File: src/rtl/uart_tx_pkg.sv
// Shared types for the UART transmit framer: FSM state encoding, parity
// selection, and the decode that maps the reserved parity code to NONE.
package uart_tx_pkg;

  typedef enum logic [2:0] {
    s_IDLE          = 3'd0,
    s_TX_START_BIT  = 3'd1,
    s_TX_DATA_BITS  = 3'd2,
    s_TX_PARITY_BIT = 3'd3,
    s_TX_STOP_BIT   = 3'd4,
    s_CLEANUP       = 3'd5
  } state_t;

  typedef enum logic [1:0] {
    PARITY_NONE = 2'd0,
    PARITY_EVEN = 2'd1,
    PARITY_ODD  = 2'd2
  } parity_t;

  function automatic parity_t decode_parity(input logic [1:0] mode);
    case (mode)
      2'd1:    return PARITY_EVEN;
      2'd2:    return PARITY_ODD;
      default: return PARITY_NONE;
    endcase
  endfunction

endpackage

File: src/rtl/uart_tx_baud_counter.sv
// Bit-period counter: counts 0..divisor-1 and pulses o_Bit_End on the last
// count, wrapping to 0 in the same cycle. Held at 0 while i_Clear is high.
module uart_tx_baud_counter #(
  parameter int CNT_W = 16
) (
  input  logic             i_Clock,
  input  logic             i_Reset,
  input  logic             i_Clear,
  input  logic [CNT_W-1:0] i_Divisor,
  output logic             o_Bit_End
);

  logic [CNT_W-1:0] cnt_q, cnt_d;

  // NOTE: every always_comb output gets a default first so no path leaves it
  // unassigned, which would otherwise infer a latch.
  always_comb begin
    o_Bit_End = !i_Clear && (cnt_q == i_Divisor - CNT_W'(1));
    cnt_d     = cnt_q + CNT_W'(1);
    if (i_Clear || o_Bit_End) cnt_d = '0;
  end

  // NOTE: state registers use non-blocking assignment so every flop samples
  // pre-edge values regardless of process ordering.
  always_ff @(posedge i_Clock) begin
    if (i_Reset) cnt_q <= '0;
    else         cnt_q <= cnt_d;
  end

endmodule

File: src/rtl/uart_tx_framer.sv
// UART transmit framer: start bit, LSB-first data, optional parity, one or
// two stop bits. Outputs are registered from next-state so they align with it.
module uart_tx_framer
  import uart_tx_pkg::*;
#(
  parameter int DATA_BITS = 8,
  parameter int CNT_W     = 16
) (
  input  logic                 i_Clock,
  input  logic                 i_Reset,
  input  logic [CNT_W-1:0]     i_Clks_Per_Bit,
  input  logic [1:0]           i_Parity_Mode,
  input  logic                 i_Two_Stop,
  input  logic                 i_TX_DV,
  input  logic [DATA_BITS-1:0] i_TX_Byte,
  output logic                 o_TX_Ready,
  output logic                 o_TX_Serial,
  output logic                 o_TX_Active,
  output logic                 o_TX_Done
);

  localparam logic [3:0] LAST_IDX = 4'(DATA_BITS - 1);

  state_t               state_q, state_d;
  logic [3:0]           idx_q, idx_d;
  logic [DATA_BITS-1:0] data_q, data_d, data_shifted;
  logic [CNT_W-1:0]     div_q, div_d;
  parity_t              par_q, par_d;
  logic                 two_stop_q, two_stop_d;
  logic                 serial_q, serial_d;
  logic                 active_q, active_d;
  logic                 done_q, done_d;
  logic                 bit_end, accept, clear;

  assign o_TX_Ready  = (state_q == s_IDLE) && !i_Reset;
  assign accept      = i_TX_DV && o_TX_Ready;
  assign clear       = (state_q == s_IDLE) || (state_q == s_CLEANUP);
  assign o_TX_Serial = serial_q;
  assign o_TX_Active = active_q;
  assign o_TX_Done   = done_q;

  uart_tx_baud_counter #(.CNT_W(CNT_W)) u_baud (
    .i_Clock   (i_Clock),
    .i_Reset   (i_Reset),
    .i_Clear   (clear),
    .i_Divisor (div_q),
    .o_Bit_End (bit_end)
  );

  always_comb begin
    state_d    = state_q;
    idx_d      = idx_q;
    data_d     = data_q;
    div_d      = div_q;
    par_d      = par_q;
    two_stop_d = two_stop_q;
    unique case (state_q)
      s_IDLE: if (accept) begin
        state_d    = s_TX_START_BIT;
        idx_d      = '0;
        data_d     = i_TX_Byte;
        div_d      = (i_Clks_Per_Bit < CNT_W'(2)) ? CNT_W'(2) : i_Clks_Per_Bit;
        par_d      = decode_parity(i_Parity_Mode);
        two_stop_d = i_Two_Stop;
      end
      s_TX_START_BIT: if (bit_end) begin
        state_d = s_TX_DATA_BITS;
        idx_d   = '0;
      end
      s_TX_DATA_BITS: if (bit_end) begin
        if (idx_q == LAST_IDX) begin
          idx_d   = '0;
          state_d = (par_q == PARITY_NONE) ? s_TX_STOP_BIT : s_TX_PARITY_BIT;
        end else begin
          idx_d = idx_q + 4'd1;
        end
      end
      s_TX_PARITY_BIT: if (bit_end) state_d = s_TX_STOP_BIT;
      // The index is reused to count stop bits once the data bits are done.
      s_TX_STOP_BIT: if (bit_end) begin
        if (idx_q == {3'b000, two_stop_q}) begin
          state_d = s_CLEANUP;
          idx_d   = '0;
        end else begin
          idx_d = idx_q + 4'd1;
        end
      end
      s_CLEANUP: state_d = s_IDLE;
      default:   state_d = s_IDLE;
    endcase
  end

  assign data_shifted = data_q >> idx_d;

  always_comb begin
    serial_d = 1'b1;
    case (state_d)
      s_TX_START_BIT:  serial_d = 1'b0;
      s_TX_DATA_BITS:  serial_d = data_shifted[0];
      s_TX_PARITY_BIT: serial_d = (^data_q) ^ (par_q == PARITY_ODD);
      default:         serial_d = 1'b1;
    endcase
    active_d = (state_d == s_TX_START_BIT) || (state_d == s_TX_DATA_BITS) ||
               (state_d == s_TX_PARITY_BIT) || (state_d == s_TX_STOP_BIT);
    done_d   = (state_d == s_CLEANUP);
  end

  always_ff @(posedge i_Clock) begin
    if (i_Reset) begin
      state_q  <= s_IDLE;
      idx_q    <= '0;
      serial_q <= 1'b1;
      active_q <= 1'b0;
      done_q   <= 1'b0;
    end else begin
      state_q  <= state_d;
      idx_q    <= idx_d;
      serial_q <= serial_d;
      active_q <= active_d;
      done_q   <= done_d;
    end
  end

  // NOTE: payload and configuration are always written on accept before they
  // are used, so they carry no reset.
  always_ff @(posedge i_Clock) begin
    data_q     <= data_d;
    div_q      <= div_d;
    par_q      <= par_d;
    two_stop_q <= two_stop_d;
  end

endmodule
File: config.mk
export PLATFORM = ihp-sg13g2
export DESIGN_NAME = uart_tx_framer
export DESIGN_NICKNAME = d
export VERILOG_FILES = /design/src/rtl/uart_tx_pkg.sv /design/src/rtl/uart_tx_baud_counter.sv /design/src/rtl/uart_tx_framer.sv
export SDC_FILE = /design/constraint.sdc
export NUM_CORES = 1
export LEC_CHECK = 0
export BUFFER_PORTS_ARGS = -buffer_cell sg13g2_buf_4
export CAP_MARGIN = 15
export CORE_AREA = 18 18 166 169
export DETAILED_ROUTE_END_ITERATION = 10
export DIE_AREA = 0 0 184 187
export PLACE_DENSITY = 0.51
export SLEW_MARGIN = 25
export SYNTH_ARGS = -nofsm -noshare
export SYNTH_HDL_FRONTEND = slang
export SYNTH_SLANG_ARGS = --single-unit
File: constraint.sdc
create_clock -name i_Clock -period 6.7 [get_ports i_Clock]
set_input_delay 0.67 -clock i_Clock [delete_from_list [all_inputs] [get_ports i_Clock]]
set_output_delay 0.67 -clock i_Clock [all_outputs]
set_load 0.01 [all_outputs]
File: ihp-sg13g2_excerpts/config.mk
# From ihp-sg13g2/config.mk (excerpt)
# A value set with ?= is a default, which the design's own settings replace.
export DONT_USE_CELLS += \
sg13g2_lgcp_1 \
sg13g2_sighold \
sg13g2_slgcp_1 \
sg13g2_dfrbp_2
export IO_PLACER_V ?= Metal2
export IO_PLACER_H ?= Metal3
export CORE_MARGIN ?= 17.5
export PLACE_DENSITY ?= 0.65
export MIN_ROUTING_LAYER    ?= Metal2
export MAX_ROUTING_LAYER    ?= Metal5
File: ihp-sg13g2_excerpts/tech.lef
# From ihp-sg13g2/lef/sg13g2_tech.lef (excerpt)
LAYER Metal1
  TYPE ROUTING ;
  DIRECTION HORIZONTAL ;
  PITCH 0.42 ;
  WIDTH 0.16 ;
END Metal1
LAYER Metal2
  TYPE ROUTING ;
  DIRECTION VERTICAL ;
  PITCH 0.48 ;
  WIDTH 0.20 ;
END Metal2
LAYER Metal3
  TYPE ROUTING ;
  DIRECTION HORIZONTAL ;
  PITCH 0.42 ;
  WIDTH 0.20 ;
END Metal3
LAYER Metal4
  TYPE ROUTING ;
  DIRECTION VERTICAL ;
  PITCH 0.48 ;
  WIDTH 0.20 ;
END Metal4
LAYER Metal5
  TYPE ROUTING ;
  DIRECTION HORIZONTAL ;
  PITCH 0.42 ;
  WIDTH 0.20 ;
END Metal5
# From ihp-sg13g2/lef/sg13g2_stdcell.lef (excerpt)
SITE CoreSite
  CLASS CORE ;
  SIZE 0.48 BY 3.78 ;
END CoreSite
File: ihp-sg13g2_excerpts/setRC.tcl
# From ihp-sg13g2/setRC.tcl (excerpt)
# kohm/um and pF/um, for estimates until the routed wires are extracted.
set_layer_rc -layer Metal2 -resistance 2.53519E-03 -capacitance 1.69121E-04
set_layer_rc -layer Metal3 -resistance 1.54329E-03 -capacitance 1.82832E-04
set_layer_rc -layer Metal4 -resistance 6.31424E-04 -capacitance 1.66454E-04
set_layer_rc -layer Metal5 -resistance 6.84051E-04 -capacitance 8.57431E-05
set_wire_rc -signal -resistance 2.07259E-03 -capacitance 1.73072E-04
set_wire_rc -clock -resistance 2.48603E-03 -capacitance 1.44812E-04
File: ihp-sg13g2_excerpts/cells.lib
/* An excerpt, not the whole library; the values are those that the flow read. Cells: for some kinds
   of gate, the type with the most instances after synthesis of run 1. It also covers part of the
   worst setup path after synthesis of run 1. Delay tables are given for some arcs of that path, cut
   to the rows and columns near its slews and loads. Of an arc's conditions, only those that set its
   delay on the path are kept. Further tables are examples, with their first few index points only.
   Other cells, attributes and tables are omitted. */
/* ihp-sg13g2/lib/sg13g2_stdcell_typ_1p20V_25C.lib */
library (sg13g2_stdcell_typ_1p20V_25C) {
  delay_model : table_lookup;
  capacitive_load_unit (1,pf);
  leakage_power_unit : "1pW";
  time_unit : "1ns";
  voltage_unit : "1V";
  nom_temperature : 25;
  nom_voltage : 1.2;
  operating_conditions (sg13g2_stdcell_typ_1p20V_25C) {
    process : 1;
    temperature : 25;
    voltage : 1.2;
  }
  power_lut_template (POWER_7x7ds1) {
    variable_1 : input_transition_time;
    variable_2 : total_output_net_capacitance;
  }
  lu_table_template (TIMING_DELAY_7x7ds1) {
    variable_1 : input_net_transition;
    variable_2 : total_output_net_capacitance;
  }
  power_lut_template (passive_POWER_7x1ds1) {
    variable_1 : input_transition_time;
  }
  cell (sg13g2_a21o_1) {
    area : 12.7008;
    pin (X) {
      direction : "output";
      function : "((A1*A2)+B1)";
      max_capacitance : 0.3;
      timing () {
        related_pin : "A1";
        timing_sense : positive_unate;
        timing_type : combinational;
        when : "!B1";
        cell_rise (TIMING_DELAY_7x7ds1) {
          index_1 ("0.0966, 0.174");
          index_2 ("0.001, 0.0234, 0.039");
          values ( \
            "0.116643, 0.187459, 0.231451", \
            "0.142067, 0.214006, 0.258032" \
          );
        }
      }
    }
    pin (A1) {
      direction : "input";
      capacitance : 0.00271758;
      rise_capacitance : 0.00270998;
      fall_capacitance : 0.00272519;
    }
    pin (A2) {
      direction : "input";
      capacitance : 0.00280734;
      rise_capacitance : 0.00285139;
      fall_capacitance : 0.00276328;
    }
    pin (B1) {
      direction : "input";
      capacitance : 0.00263163;
      rise_capacitance : 0.00269596;
      fall_capacitance : 0.00256731;
    }
  }
  cell (sg13g2_and3_1) {
    area : 12.7008;
    pin (X) {
      direction : "output";
      function : "(A*B*C)";
      max_capacitance : 0.3;
      timing () {
        related_pin : "A";
        timing_sense : positive_unate;
        timing_type : combinational;
        cell_fall (TIMING_DELAY_7x7ds1) {
          index_1 ("0.0186, 0.0966");
          index_2 ("0.001, 0.0234");
          values ( \
            "0.0603311, 0.11736", \
            "0.0950463, 0.153547" \
          );
        }
      }
    }
    pin (A) {
      direction : "input";
      capacitance : 0.00253572;
      rise_capacitance : 0.0025286;
      fall_capacitance : 0.00254283;
    }
    pin (B) {
      direction : "input";
      capacitance : 0.00251441;
      rise_capacitance : 0.00255653;
      fall_capacitance : 0.00247229;
    }
    pin (C) {
      direction : "input";
      capacitance : 0.00252248;
      rise_capacitance : 0.00257661;
      fall_capacitance : 0.00246835;
    }
  }
  cell (sg13g2_buf_8) {
    area : 23.5872;
    pin (X) {
      direction : "output";
      function : "A";
      max_capacitance : 2.4;
      timing () {
        related_pin : "A";
        timing_sense : positive_unate;
        timing_type : combinational;
        cell_fall (TIMING_DELAY_7x7ds1) {
          index_1 ("0.0186, 0.0966");
          index_2 ("0.001, 0.1872, 0.312");
          values ( \
            "0.0630408, 0.128584, 0.164302", \
            "0.100198, 0.166951, 0.202729" \
          );
        }
      }
    }
    pin (A) {
      direction : "input";
      capacitance : 0.00856578;
      rise_capacitance : 0.00870885;
      fall_capacitance : 0.00842272;
    }
  }
  cell (sg13g2_dfrbpq_1) {
    area : 48.9888;
    cell_leakage_power : 510.516;
    pin (Q) {
      direction : "output";
      function : "IQ";
      max_capacitance : 0.3;
      timing () {
        related_pin : "CLK";
        timing_sense : non_unate;
        timing_type : rising_edge;
        cell_fall (TIMING_DELAY_7x7ds1) {
          index_1 ("0.0186, 0.0966");
          index_2 ("0.001, 0.0234");
          values ( \
            "0.154285, 0.209118", \
            "0.191894, 0.246853" \
          );
        }
      }
    }
    pin (CLK) {
      direction : "input";
      capacitance : 0.00276968;
      rise_capacitance : 0.00296935;
      fall_capacitance : 0.00253673;
      internal_power () {
        rise_power (passive_POWER_7x1ds1) {
          index_1 ("0.0186, 0.0966, 0.174");
          values ( \
            "0.0110468, 0.0106605, 0.0106869" \
          );
        }
      }
    }
    pin (D) {
      direction : "input";
      capacitance : 0.00141962;
      rise_capacitance : 0.00140953;
      fall_capacitance : 0.00142972;
    }
    pin (RESET_B) {
      direction : "input";
      capacitance : 0.00508666;
      rise_capacitance : 0.00509659;
      fall_capacitance : 0.00507838;
    }
    ff (IQ,IQN) {
      clear : "RESET_B'";
      clocked_on : "CLK";
      next_state : "D";
    }
  }
  cell (sg13g2_mux2_1) {
    area : 18.144;
    cell_leakage_power : 246.339;
    pin (X) {
      direction : "output";
      function : "(!S*A0)+(S*A1)";
      max_capacitance : 0.3;
      timing () {
        related_pin : "S";
        timing_sense : negative_unate;
        timing_type : combinational;
        when : "(A0 * !A1)";
        cell_fall (TIMING_DELAY_7x7ds1) {
          index_1 ("0.0186, 0.0966, 0.174");
          index_2 ("0.001, 0.0234");
          values ( \
            "0.138607, 0.204684", \
            "0.171992, 0.237997", \
            "0.193266, 0.259153" \
          );
        }
      }
      internal_power () {
        related_pin : "S";
        rise_power (POWER_7x7ds1) {
          index_1 ("0.0186, 0.0966");
          index_2 ("0.001, 0.0234");
          values ( \
            "0.00907677, 0.00945737", \
            "0.00898543, 0.00934673" \
          );
        }
      }
    }
    pin (A0) {
      direction : "input";
      capacitance : 0.00278055;
      rise_capacitance : 0.00282301;
      fall_capacitance : 0.00273808;
    }
    pin (A1) {
      direction : "input";
      capacitance : 0.00288461;
      rise_capacitance : 0.0029269;
      fall_capacitance : 0.00284232;
    }
    pin (S) {
      direction : "input";
      capacitance : 0.00505031;
      rise_capacitance : 0.00509659;
      fall_capacitance : 0.00500403;
    }
  }
  cell (sg13g2_nand2_1) {
    area : 7.2576;
    cell_leakage_power : 81.2456;
    pin (Y) {
      direction : "output";
      function : "!(A*B)";
      max_capacitance : 0.3;
    }
    pin (A) {
      direction : "input";
      capacitance : 0.00288593;
      rise_capacitance : 0.00292764;
      fall_capacitance : 0.00284422;
    }
    pin (B) {
      direction : "input";
      capacitance : 0.00297812;
      rise_capacitance : 0.00309603;
      fall_capacitance : 0.0028602;
    }
  }
  cell (sg13g2_nor2_1) {
    area : 7.2576;
    cell_leakage_power : 82.9235;
    pin (Y) {
      direction : "output";
      function : "!(A+B)";
      max_capacitance : 0.3;
    }
    pin (A) {
      direction : "input";
      capacitance : 0.00304068;
      rise_capacitance : 0.00301218;
      fall_capacitance : 0.00306918;
    }
    pin (B) {
      direction : "input";
      capacitance : 0.00291906;
      rise_capacitance : 0.00299277;
      fall_capacitance : 0.00284534;
    }
  }
  cell (sg13g2_nor4_1) {
    area : 10.8864;
    pin (Y) {
      direction : "output";
      function : "!(A+B+C+D)";
      max_capacitance : 0.3;
      timing () {
        related_pin : "B";
        timing_sense : negative_unate;
        timing_type : combinational;
        cell_rise (TIMING_DELAY_7x7ds1) {
          index_1 ("0.0186, 0.0966, 0.174");
          index_2 ("0.001, 0.0234");
          values ( \
            "0.110973, 0.377816", \
            "0.136035, 0.404107", \
            "0.152795, 0.425111" \
          );
        }
      }
    }
    pin (A) {
      direction : "input";
      capacitance : 0.00298675;
      rise_capacitance : 0.0029524;
      fall_capacitance : 0.00302109;
    }
    pin (B) {
      direction : "input";
      capacitance : 0.003003;
      rise_capacitance : 0.00299387;
      fall_capacitance : 0.00301212;
    }
    pin (C) {
      direction : "input";
      capacitance : 0.00297233;
      rise_capacitance : 0.00298617;
      fall_capacitance : 0.00295848;
    }
    pin (D) {
      direction : "input";
      capacitance : 0.00283259;
      rise_capacitance : 0.00292446;
      fall_capacitance : 0.00274073;
    }
  }
}
== Yosys cells after proc, flatten, opt, wreduce, memory -nomap -nowiden ==
Cells that the tools add are included.

* $add $sub $neg: 3
* Multipliers: 0
* Div/mod/pow operators: 0
* Magnitude comparators: 1
* Equality and inequality tests: 16
* Shifts and indexed selects: 1
* Muxes and demuxes: 18
* Bitwise logic cells: 1
* Reductions and logical operators: 15

{| class="wikitable"
|+ Operator list
! cell !! number
|-
| $mux 3 || 8
|-
| $mux 4 || 6
|-
| $add 16x1->16 const B || 1
|-
| $eq 16x16->1 || 1
|-
| $lt 16x2->1 const B || 1
|-
| $pmux 4 s4 || 1
|-
| $sub 16x1->16 const B || 1
|-
| $pmux 3 s5 || 1
|-
| $eq 3x2->1 const B || 4
|-
| $eq 3x3->1 const B || 4
|-
| $reduce_xor 8->1 || 1
|-
| $shr 8x4->1 || 1
|-
| $eq 3x1->1 const B || 2
|-
| $logic_or 1x1->1 || 5
|-
| $add 4x1->4 const B || 1
|-
| $eq 2x2->1 const B || 2
|-
| $eq 4x1->1 || 1
|-
| $eq 4x3->1 const B || 1
|-
| $pmux 2 s2 || 1
|-
| $logic_and 1x1->1 || 3
|-
| $logic_not 3->1 || 1
|-
| $pmux 1 s3 || 1
|-
| $eq 2x1->1 const B || 1
|-
| $logic_not 1->1 || 2
|-
| 4 further kinds || 4
|}

* Register bits: 53
* Bits in latches: 0
* Memory bits (writable): 0
* ROM bits: 0
* Input port bits: 30
* Output and inout port bits: 4
* Logic and storage cells: 65
* Memories: 0

== Logic depth before layout (Yosys ltp) ==
Gate-level depths: netlist of run 1.

* Word-level depth: 10
* Depth in mapped cells: 14

== By module ==
From an unflattened synthesis of run 1, not the netlist that was laid out.

* Cell total of the unflattened synthesis: 374
* Area, all modules: 6,173.9 µm²

{| class="wikitable"
|+ By module, submodules not included
! module !! instances !! cells each !! area each (µm²)
|-
| uart_tx_framer || 1 || 198 || 3,633.9
|-
| uart_tx_baud_counter || 1 || 176 || 2,540.0
|}

== Worst setup path before layout of run 1 ==
OpenSTA, ideal clock, no wires.

* Path type: flip-flop to flip-flop
* Start point: register div_q[1]
* End point: register serial_q, in the netlist o_TX_Serial
* Library setup time: 122 ps
* Data arrival time: 2,008 ps
* Data required time: 6,578 ps
* Slack: 4,570 ps
* Stages on the path, launching flop included: 15
* Clock period less this slack: 2,130 ps
* Cell sequence: dfrbpq_1 -> buf_8 -> nor4_2 -> and4_2 -> nand4_1 -> and3_1 -> buf_8 -> nor4_1 -> and2_1 -> buf_2 -> mux2_1 -> a21o_1 -> a221oi_1 -> a21o_1 -> o21ai_1

* Cells in the longest elaborated chain, start to end: 7

{| class="wikitable"
|+ Ends and longest elaborated chain
! element !! line !! text
|-
| start, declared || uart_tx_framer.sv:27 || <nowiki>logic [CNT_W-1:0] div_q, div_d;</nowiki>
|-
| start signal, assigned || uart_tx_framer.sv:128 || <nowiki>div_q <= div_d;</nowiki>
|-
| $sub 16x1->16 (*) || uart_tx_baud_counter.sv:18 || <nowiki>o_Bit_End = !i_Clear && (cnt_q == i_Divisor - CNT_W'(1));</nowiki>
|-
| $eq 16x16->1 (*) || uart_tx_baud_counter.sv:18 ||
|-
| $logic_and 1x1->1 (*) || uart_tx_baud_counter.sv:18 ||
|-
| $mux 4, or another cell as far along || uart_tx_framer.sv:80 || <nowiki>s_TX_STOP_BIT: if (bit_end) begin</nowiki>
|-
| $pmux 4 s4 or $pmux 3 s5 (tied branches) || uart_tx_framer.sv:57 || <nowiki>unique case (state_q)</nowiki>
|-
| $shr 8x4->1, or another cell as far along || uart_tx_framer.sv:93 || <nowiki>assign data_shifted = data_q >> idx_d;</nowiki>
|-
| $pmux 1 s3 (*) || uart_tx_framer.sv:97 || <nowiki>case (state_d)</nowiki>
|-
| end signal, assigned || uart_tx_framer.sv:118 || <nowiki>serial_q <= serial_d;</nowiki>
|-
| end, declared || uart_tx_framer.sv:30 || <nowiki>logic serial_q, serial_d;</nowiki>
|}

Every way passes the cells marked *; elsewhere a longest branch is shown, timed or not.
A chain may end at the register's enable or synchronous reset.

== Final worst setup path of run 1 ==
Ends and elaborated chain as after synthesis.

== Cells and area after synthesis of run 1, for the excerpt's cell types ==
{| class="wikitable"
|+ Cells by type
! library cell !! number !! area (µm²)
|-
| dfrbpq_1 || 53 || 2,596.4
|-
| nor2_1 || 38 || 275.8
|-
| nand2_1 || 29 || 210.5
|-
| mux2_1 || 28 || 508.0
|-
| nor4_1 || 11 || 119.8
|-
| and3_1 || 6 || 76.2
|-
| buf_8 || 5 || 117.9
|-
| a21o_1 || 5 || 63.5
|-
| other types (27) || 241 || 2,500.0
|-
| total || 416 || 6,468.1
|}

== Slew, load and delay along the worst setup path after synthesis of run 1 ==
OpenSTA, ideal clock, no wires.

* Path type: flip-flop to flip-flop
* Clock arrival at the launching flip-flop: 0.0000 ns

{| class="wikitable"
|+ Arcs
! library cell !! pins !! edge in and out !! input slew (ns) !! fanout !! load (pF) !! cell delay (ns)
|-
| dfrbpq_1 || CLK to Q || rise to fall || 0.0000 || 1 || 0.0084 || 0.1635
|-
| buf_8 || A to X || fall to fall || 0.0358 || 7 || 0.0230 || 0.0790
|-
| nor4_2 || A to Y || fall to rise || 0.0248 || 9 || 0.0311 || 0.2938
|-
| and4_2 || B to X || rise to rise || 0.3168 || 4 || 0.0144 || 0.2826
|-
| nand4_1 || C to Y || rise to fall || 0.0699 || 1 || 0.0025 || 0.1085
|-
| and3_1 || A to X || fall to fall || 0.0712 || 1 || 0.0084 || 0.1030
|-
| buf_8 || A to X || fall to fall || 0.0385 || 9 || 0.0321 || 0.0835
|-
| nor4_1 || B to Y || fall to rise || 0.0282 || 1 || 0.0026 || 0.1330
|-
| and2_1 || B to X || rise to rise || 0.1106 || 1 || 0.0027 || 0.1108
|-
| buf_2 || A to X || rise to rise || 0.0273 || 5 || 0.0234 || 0.0946
|-
| mux2_1 || S to X || rise to fall || 0.0587 || 1 || 0.0026 || 0.1604
|-
| a21o_1 || B1 to X || fall to fall || 0.0341 || 1 || 0.0029 || 0.1022
|-
| a221oi_1 || B1 to Y || fall to rise || 0.0276 || 1 || 0.0027 || 0.1139
|-
| a21o_1 || A1 to X || rise to rise || 0.1043 || 1 || 0.0035 || 0.1270
|-
| o21ai_1 || A1 to Y || rise to fall || 0.0320 || 1 || 0.0014 || 0.0528
|}

* Data arrival time: 2.0084 ns
* Data required time: 6.5783 ns
* Slack: 4.5699 ns

==> flow_summary.toml, run 1 <==
[layout]
area_growth_syn_to_layout_pct = 13.6
nets = 532
layoutNonFillerInstCount = 503
drive_gt1_frac = 0.101
antenna_cells = 0

[cts]
clock_path_buffers = 2
cts_buffers = 9
root_buffer = "buf_8"
clock_latency_ps = 180
cts.sinks = 53
clkTransAtPathRegs_ps = 30
htreeDepth = 3
post-cts-setup-buffers = 0
cts_tree = "built"
ctsResizeCount = 0
ctsHoldBuffers = 0

[grt]
antenna_found_initial = 0
grt_max_degree = 9
grt_pass1_wl_mm = 19.6
groute.usage.overall = 0.0503
grt_pass1_vias = 3091
gr-total-overflow = 0

[pwr]
power_leakage_nw = 924
vdd_ir_drop_max_mv = 0.906
power.share.sequential = 0.616
p_comb_frac = 0.154
clkPwrFrac = 0.230
pwr_density_cell_nw_per_um2 = 108
switchingPower_mw = 0.168
swShare = 0.211
p_int_mw = 0.627

[worst_setup_path]
reg2reg_from = "div_q[1]$_SDFFCE_PN1P_"
startpoint_type = "flip-flop"
timing.rr.end = "o_TX_Serial$_SDFF_PP1_"
crit_path_max_incr_delay_ps = 420
endpoint = "o_TX_Serial$_SDFF_PP1_"
end_kind = "flip-flop"
critical_path_required_ps = 6760
cp_data_arrival_time_ps = 2650
critPathMaxFanout = 7
r2r_setup_slack_ps = 4110
cp_slowest_cell = "a221oi_1"
path_cells = "nor4_2 > and4_2 > a21oi_2 > nor3_1 > and4_1 > buf_1 > a21oi_2 > a221oi_1 > and4_1 > nand3b_1 > a21o_1 > o21ai_1"
worstSetupPathType = "reg2reg"
r2r_cells = 12
cp-startpoint = "div_q[1]$_SDFFCE_PN1P_"

[die]
die_h_um = 187
n_tap_cell = 0
io_pins = 34
start_util = 0.298
core-area_um2 = 21700
fp.dieW_um = 184
rows = 39
dieArea_um2 = 34400

[drt]
wire_per_inst_um = 24.3
metal2Wirelength_mm = 7.07
wl_metal3_mm = 4.85
vias_per_cell = 5.94
num_vias = 2986
wl_metal4_um = 292
drc = 0
routed_wl_mm = 12.2
drtPass1Iterations = 4
antenna_left = 0
drtIter0Drc = 203

[sta]
worstMarginPinSlew_ps = 473
finalHoldViolCount = 0
hold_ws_ps = 328
finalSetupViolations = 0
drv_fanout = 0
timing.fmax_mhz = 386
fin_crit_ps = 2590
finClkSkew_ps = 2.26
rsz0062_at_grt = "false"
fin_ws_ps = 4110
slew_headroom = 0.812
slew_violations = 0
setup_tns_ps = 0
fin_crit_sh = 0.387

[synth]
synth_top_area_share = 0.401
ys_top_cells_by_area = "dfrbpq_1, mux2_1, xnor2_1"
ys_types = 35
synth_ff_type = "dfrbpq_1"
synth_top_area_cell = "dfrbpq_1"
synth_seq_cells = 53
synthCells = 416
yosys_warnings = 1
post-synth-top-count-cell = "dfrbpq_1"
ys_seq_area_frac = 0.401
avgSynthCellArea_um2 = 15.5
synth_area_um2 = 6470
ys_top_cells_by_count = "dfrbpq_1, nor2_1, nand2_1"

[place]
place_congestion = 0.498
dp_slack_ps = 4050
numPortBuffers = 33
dp_cells = 491
place_hpwl_mm = 9.91

[flow_run]
max_cap_viol_count = 0

[hold_path]
hold_path_class = "reg2reg"

[status]
status = "complete, no violations"
logic make-up after synthesis:
family,after synthesis,synth area share
and+or+nand+nor,195,0.283
AOI/OAI and AO/OA,58,0.0911
DFF,53,0.401
buffers and inverters,47,0.0682
xor gates and xnor gates,34,0.0763
muxes,28,0.0785
other,1,0.00112
metrics by stage:
step / power (mW) / util / cell area [um^2]
finish: 0.796 / 0.338 / 7350
global route: 0.833 / 0.338 / 7350
CTS: 0.804 / 0.338 / 7350
detailed placement: 0.617 / 0.328 / 7120
global placement: 0.615 / 0.328 / 7120
floorplan: 0.586 / - / 6850
per-layer routing:
| metal | GRT usage | share of wire | vias up |
|---|---|---|---|
| Metal1 | - | - | 1599 |
| Metal4 | 0.000133 | 0.024 | 2 |
| Metal2 | 0.136 | 0.58 | 1323 |
| Metal3 | 0.0730 | 0.40 | 62 |
| Metal5 | 0 | 0.00025 | - |
layout by cell type (no fill, tap or decap), types with 9 or more instances in the layout:
master	instances
dfrbpq_1	53
nor2_1	38
mux2_1	28
inv_1	22
nand2b_1	14
nand2_1	29
xnor2_1	22
and2_1	14
nor4_1	11
tiehi	53
nor3_1	19
xor2_1	12
nand3_1	18
buf_8	9
o21ai_1	19
buf_4	33
a21oi_1	21
nor2b_1	13
buf_1	18
cell type report:
type / count / area, um^2
fill: 1448 / 14400
clock inverter: 3 / 16.3
timing repair buffer: 51 / 610
tie: 53 / 385
multi-input combinational: 315 / 3420
clock buffer: 9 / 212
sequential: 53 / 2600
inverter: 19 / 103
state kept, by name, indices dropped and copies added (netlist names):
name and cells:
div_q 16, u_baud.cnt_q 16, data_q 8, idx_q 4
state_q 3, par_q 2, o_TX_Active 1, o_TX_Done 1
o_TX_Serial 1, two_stop_q 1
power by group through the flow:
stage | clock network, mW | registers, mW | logic (mW)
after detailed placement | 0 | 0.495 | 0.122
after CTS | 0.191 | 0.491 | 0.122
after global placement | 0 | 0.494 | 0.121
after global routing | 0.202 | 0.494 | 0.137
after floorplan | 0 | 0.481 | 0.105
final | 0.184 | 0.490 | 0.122
critical path, delay by kind of cell, from the launching register on:
kind,cells,cell delay (ps)
buf+inv,1,170
flops,1,230
simple gates,6,1250
compound gates,5,810
worst min path at each step:
stage | startpoint | to | slack [ps] | cells after the start
after global routing | div_q[15]$_SDFFCE_PN0P_ | div_q[15]$_SDFFCE_PN0P_ | 340 | 1
final | u_baud.cnt_q[0]$_SDFF_PP0_ | u_baud.cnt_q[0]$_SDFF_PP0_ | 330 | 1
after floorplan | u_baud.cnt_q[0]$_SDFF_PP0_ | u_baud.cnt_q[0]$_SDFF_PP0_ | 280 | 1
after global placement | par_q[1]$_SDFFCE_PN0P_ | par_q[1]$_SDFFCE_PN0P_ | 310 | 2
after detailed placement | u_baud.cnt_q[0]$_SDFF_PP0_ | u_baud.cnt_q[0]$_SDFF_PP0_ | 310 | 1
after CTS | u_baud.cnt_q[0]$_SDFF_PP0_ | u_baud.cnt_q[0]$_SDFF_PP0_ | 320 | 1
No activity file was read; power rests on OpenSTA's default activity.
==> inputs of run 2 (changes only) <==
Settings changed: ABC_AREA from default to 1, CORE_AREA 18 18 166 169 to 18 18 157 160, DIE_AREA 0 0 184 187 to 0 0 175 178.
Clock period 6.7 ns to 2.5 ns, I/O delays scaled along.
==> flow_summary.toml, run 2 <==
[worst_setup_path]
worstSetupPathType = "reg2reg"
timing.rr.end = "o_TX_Active$_SDFF_PP0_"
cp_data_arrival_time_ps = 2510
critPathMaxFanout = 6
cp-startpoint = "div_q[0]$_SDFFCE_PN0P_"
r2r_cells = 20
end_kind = "flip-flop"
reg2reg_from = "div_q[0]$_SDFFCE_PN0P_"
endpoint = "o_TX_Active$_SDFF_PP0_"
r2r_setup_slack_ps = 60
startpoint_type = "flip-flop"
critical_path_required_ps = 2570

[sta]
worstMarginPinSlew_ps = 349
fin_crit_sh = 0.977
slew_violations = 0
timing.fmax_mhz = 409
finalHoldViolCount = 0
slew_headroom = 0.861
drv_fanout = 0
fin_crit_ps = 2440
finClkSkew_ps = 3.19
finalSetupViolations = 0
rsz0062_at_grt = "true"

[cts]
cts_buffers = 9
root_buffer = "buf_8"
cts_tree = "built"
htreeDepth = 3
clock_path_buffers = 2
cts.sinks = 53
clkTransAtPathRegs_ps = 30
clock_latency_ps = 180

[place]
place_hpwl_mm = 7.65
place_area_um2 = 6550
place_congestion = 0.483
numPortBuffers = 33

[synth]
yosys_warnings = 1
synth_area_um2 = 5650
synthCells = 420
ys_seq_area_frac = 0.460
post-synth-top-count-cell = "nand2_1"
ys_types = 29
synth_top_area_share = 0.460
synth_seq_cells = 53
ys_top_cells_by_area = "dfrbpq_1, nand2_1, inv_1"
synth_top_area_cell = "dfrbpq_1"
synth_ff_type = "dfrbpq_1"
avgSynthCellArea_um2 = 13.5
ys_top_cells_by_count = "nand2_1, inv_1, dfrbpq_1"

[layout]
antenna_cells = 0
top_regs = "div_q: 16 flops, u_baud.cnt_q: 16 flops, data_q: 8 flops"
design_area_um2 = 6920
nets = 566
layout_common_cells = "nand2_1, inv_1, tiehi"
drive_gt1_frac = 0.127
area_growth_syn_to_layout_pct = 22.4
final_common_cell = "nand2_1"

[drt]
drc = 0
drtPass1Iterations = 4
num_vias = 2711
routed_wl_mm = 9.64
antenna_left = 0
drtIter0Drc = 106
vias_per_cell = 5.05
wire_per_inst_um = 17.9

[die]
io_pins = 34
start_util = 0.291
rows = 37
n_tap_cell = 0
fp.dieW_um = 175
dieArea_um2 = 31200
die_h_um = 178
core-area_um2 = 19400

[pwr]
power_leakage_nw = 797
vdd_ir_drop_max_mv = 2.44
pwr_density_cell_nw_per_um2 = 295
total_power_mw = 2.04

[grt]
gr-total-overflow = 0
antenna_found_initial = 0
grt_pass1_vias = 2735
grt_pass1_wl_mm = 15.6
groute.usage.overall = 0.0439
grt_max_degree = 9

[status]
status = "complete, no violations"

[flow_run]
max_cap_viol_count = 0

[hold_path]
hold_path_class = "in2reg"
[run 2: cell types whose count changed after synthesis, moves of 9 or more]
cell | before | now
and2_1 | 14 | 2
inv_1 | 19 | 68
nor4_1 | 11 | 1
xor2_1 | 12 | 3
nor2_1 | 38 | 47
nand3_1 | 18 | 32
mux2_1 | 28 | 5
nand2_1 | 29 | 93
[run 2: repair_timing]
item                                   CTS  global route
setup endpoints to repair                1             4
setup buffers                            1            12
hold buffers                             0             0
endpoints found under the hold margin    0             0
gates resized for setup                  2            14
pin swaps                                1            13
[run 2: cells by family (layout without fill, tap and decap cells)]
| family | Yosys count | in the layout | synth area share |
|---|---|---|---|
| multiplexers | 5 | 5 | 0.0161 |
| AND/OR/NAND/NOR | 224 | 224 | 0.325 |
| AO/OA/AOI/OAI | 38 | 38 | 0.0633 |
| buffers and inverters | 77 | 142 | 0.0784 |
| XOR/XNOR | 22 | 22 | 0.0565 |
| other | 1 | 53 | 0.00128 |
| flip-flops | 53 | 53 | 0.460 |
[run 2: through the flow]
stage                     utilization  hold slack [ps]  instances  setup TNS [ps]  setup WS [ps]
after CTS                       0.350              228        525               0           33.2
after global routing            0.357              237        537            -489           -205
after detailed placement        0.338              300        512           -37.8          -37.8
final                           0.357              243        537               0           57.0
after floorplan                     -              273        472               0            190
after global placement          0.338              299        512               0           20.4
[run 2: final cells by class]
class | instances | area (um^2)
Clock buffer | 9 | 212
Clock inverter | 3 | 16.3
Fill cell | 1323 | 12500
Inverter | 69 | 381
Multi-Input combinational cell | 289 | 2640
Sequential cell | 53 | 2600
Tie cell | 53 | 385
Timing Repair Buffer | 61 | 686
[run 2: report_power, final]
group          switching [mW]  internal (mW)
Combinational           0.141          0.136
Clock                   0.217          0.269
Sequential             0.0407           1.24
Total                   0.398           1.64
[run 2: worst min path at each step]
stage                                     startpoint  slack (ps)                         end  depth (start not counted)
after floorplan           u_baud.cnt_q[0]$_SDFF_PP0_         270  u_baud.cnt_q[0]$_SDFF_PP0_                          1
after global placement    u_baud.cnt_q[0]$_SDFF_PP0_         300  u_baud.cnt_q[0]$_SDFF_PP0_                          1
after detailed placement     div_q[15]$_SDFFCE_PN0P_         300     div_q[15]$_SDFFCE_PN0P_                          2
after CTS                          i_Clks_Per_Bit[0]         230      div_q[0]$_SDFFCE_PN0P_                          3
after global routing                    i_TX_Byte[4]         240         data_q[4]$_DFFE_PP_                          3
final                              i_Clks_Per_Bit[0]         240      div_q[0]$_SDFFCE_PN0P_                          3
[run 2: critical path: stages, from the launching register on]
cell      delay [ps]
dfrbpq_2         190
nor2_2            90
nand4_1          160
nor3_2           160
nand4_1          120
buf_2            130
nor3_2           120
nand2_2           90
nor2_2            60
nand3_1           70
nand2_1           60
nand3_1          100
nor2_2           130
nand4_1          220
nor2_2           130
nand2b_2          60
a221oi_1         180
nand2b_1          90
nand2_1           50
inv_2             30
a21o_1            90
[run 2: per-layer routing]
metal	vias up	GRT usage	wire length, um	share of wire
Metal2	1143	0.110	5170	0.54
Metal3	25	0.0706	4360	0.45
Metal1	1543	-	-	-
Metal4	0	0.000148	105	0.011
Metal5	-	0	0	0
==> inputs of run 3 (changes only) <==
Settings changed: CORE_AREA 18 18 157 160 to 18 18 118 121, DIE_AREA 0 0 175 178 to 0 0 136 139, PLACE_DENSITY 0.51 to 0.84.
==> flow_summary.toml, run 3 (synthesis results as in run 2) <==
[worst_setup_path]
crit_path_max_incr_delay_ps = 190
worstSetupPathType = "reg2reg"
cp_slowest_cell = "dfrbpq_1"
end_kind = "flip-flop"
reg2reg_from = "div_q[0]$_SDFFCE_PN0P_"
critPathMaxFanout = 6
critPathBufInv = 2
critPathTopFamily = "simple AND/OR/NAND/NOR gates"
cp_data_arrival_time_ps = 2580
cp-startpoint = "div_q[0]$_SDFFCE_PN0P_"
cpMostUsedCell = "nand2_1"
startpoint_type = "flip-flop"
critical_path_required_ps = 2620

[grt]
grt_max_degree = 9
groute.usage.overall = 0.0722
gr-total-overflow = 0
metal3_usage = 0.110
grt_pass1_vias = 2722
metal2_usage = 0.185
antenna_found_initial = 0
use_metal4 = 0
grt_pass1_wl_mm = 15.5
busiest_layer = "Metal2"

[sta]
setup_tns_ps = 0
drv_fanout = 0
fin_crit_sh = 0.981
rsz0062_at_grt = "true"
finalSetupViolations = 0
finClkSkew_ps = 5.01
worstMarginPinSlew_ps = 338
slew_headroom = 0.865
fin_ws_ps = 46.4
finalHoldViolCount = 0
slew_violations = 0
timing.fmax_mhz = 408
fin_crit_ps = 2450

[drt]
num_vias = 2750
routed_wl_mm = 9.26
drtPass1Iterations = 4
metal2Wirelength_mm = 5.06
drtIter0Drc = 149
wl_metal4_um = 386
antenna_left = 0
wire_per_inst_um = 17.5
wl_metal3_mm = 3.79
vias_per_cell = 5.20
drc = 0

[die]
core-area_um2 = 10100
fp.dieW_um = 136
start_util = 0.557
io_pins = 34
rows = 27
dieArea_um2 = 18900
n_tap_cell = 0
die_h_um = 139

[pwr]
pwr_density_cell_nw_per_um2 = 275
power_leakage_nw = 246
vdd_ir_drop_max_mv = 2.54

[layout]
area_growth_syn_to_layout_pct = 19.7
antenna_cells = 0
top_regs = "div_q: 16 flops, u_baud.cnt_q: 16 flops, data_q: 8 flops"
multi_input_area_um2 = 2630
drive_gt1_frac = 0.117
nFillCells = 505
regArea_um2 = 2600
layout_common_cells = "nand2_1, inv_1, tiehi"
nets = 558
fin_util = 0.667
final_common_cell = "nand2_1"
design_area_um2 = 6760

[cts]
cts_buffers = 9
clock_path_buffers = 2
cts_tree = "built"
htreeDepth = 3
root_buffer = "buf_4"
cts.sinks = 53
clock_latency_ps = 240
ctsHoldBuffers = 0
clkTransAtPathRegs_ps = 50

[place]
dp_slack_ps = -56.0
place_hpwl_mm = 7.53
place_area_um2 = 6540
numPortBuffers = 33
place_congestion = 0.516

[flow_run]
max_cap_viol_count = 0

[hold_path]
min_from = "i_TX_Byte[5]"
hold_path_class = "in2reg"

[status]
status = "complete, no violations"
run 3: cell types whose count changed in the layout (fill, tap and decap cells not counted), moves of 2 or more:
| cell | previous run | this run |
|---|---|---|
| buf_4 | 33 | 42 |
| nand2_2 | 8 | 4 |
| nor2_1 | 47 | 45 |
| buf_8 | 9 | 0 |
| nor2_2 | 4 | 6 |
| dfrbpq_2 | 3 | 1 |
| dfrbpq_1 | 50 | 52 |
| nand2_1 | 86 | 90 |
| buf_1 | 26 | 18 |
run 3: final timing paths:
path / depth (start not counted) / slack [ps] / endpoint
setup / recovery: 25 / 50 / o_TX_Serial$_SDFF_PP1_
hold / removal: 3 / 180 / data_q[5]$_DFFE_PP_
setup reg to reg: 25 / 50 / o_TX_Serial$_SDFF_PP1_
hold reg to reg: 2 / 310 / div_q[15]$_SDFFCE_PN0P_
run 3: what timing repair did:
action	CTS	global route
gates resized for setup	2	8
setup endpoints to repair	1	9
pin swaps	3	7
setup buffers	3	3
run 3: per-stage QoR:
| step | hold slack (ps) | power, mW | cells |
|---|---|---|---|
| 3_5_place_dp | 293 | 1.55 | 511 |
| 3_3_place_gp | 291 | 1.54 | 511 |
| 5_1_grt | 155 | 1.95 | 529 |
| 6_report | 184 | 1.86 | 529 |
| 2_1_floorplan | 273 | 1.47 | 472 |
| 4_1_cts | 169 | 1.87 | 526 |
run 3: per-layer routing:
layer | share of wire | vias up
Metal5 | 0.0013 | -
Metal4 | 0.042 | 2
Metal3 | 0.41 | 79
Metal2 | 0.55 | 1143
Metal1 | - | 1526
run 3: cell type report:
cell class | count | area share
Tie cell | 53 | 0.0569
Clock buffer | 9 | 0.0193
Clock inverter | 3 | 0.00241
Timing Repair Buffer | 53 | 0.0928
Sequential cell | 53 | 0.384
Multi-Input combinational cell | 289 | 0.388
Inverter | 69 | 0.0561
run 3: where the power goes:
part / switching (mW) / internal (mW)
clock network: 0.177 / 0.136
logic: 0.144 / 0.134
registers: 0.0395 / 1.23
total: 0.361 / 1.50
run 3: worst min-delay path: stages:
cell	delay, ps
buf_4	60
nor2_1	50
a21oi_1	30
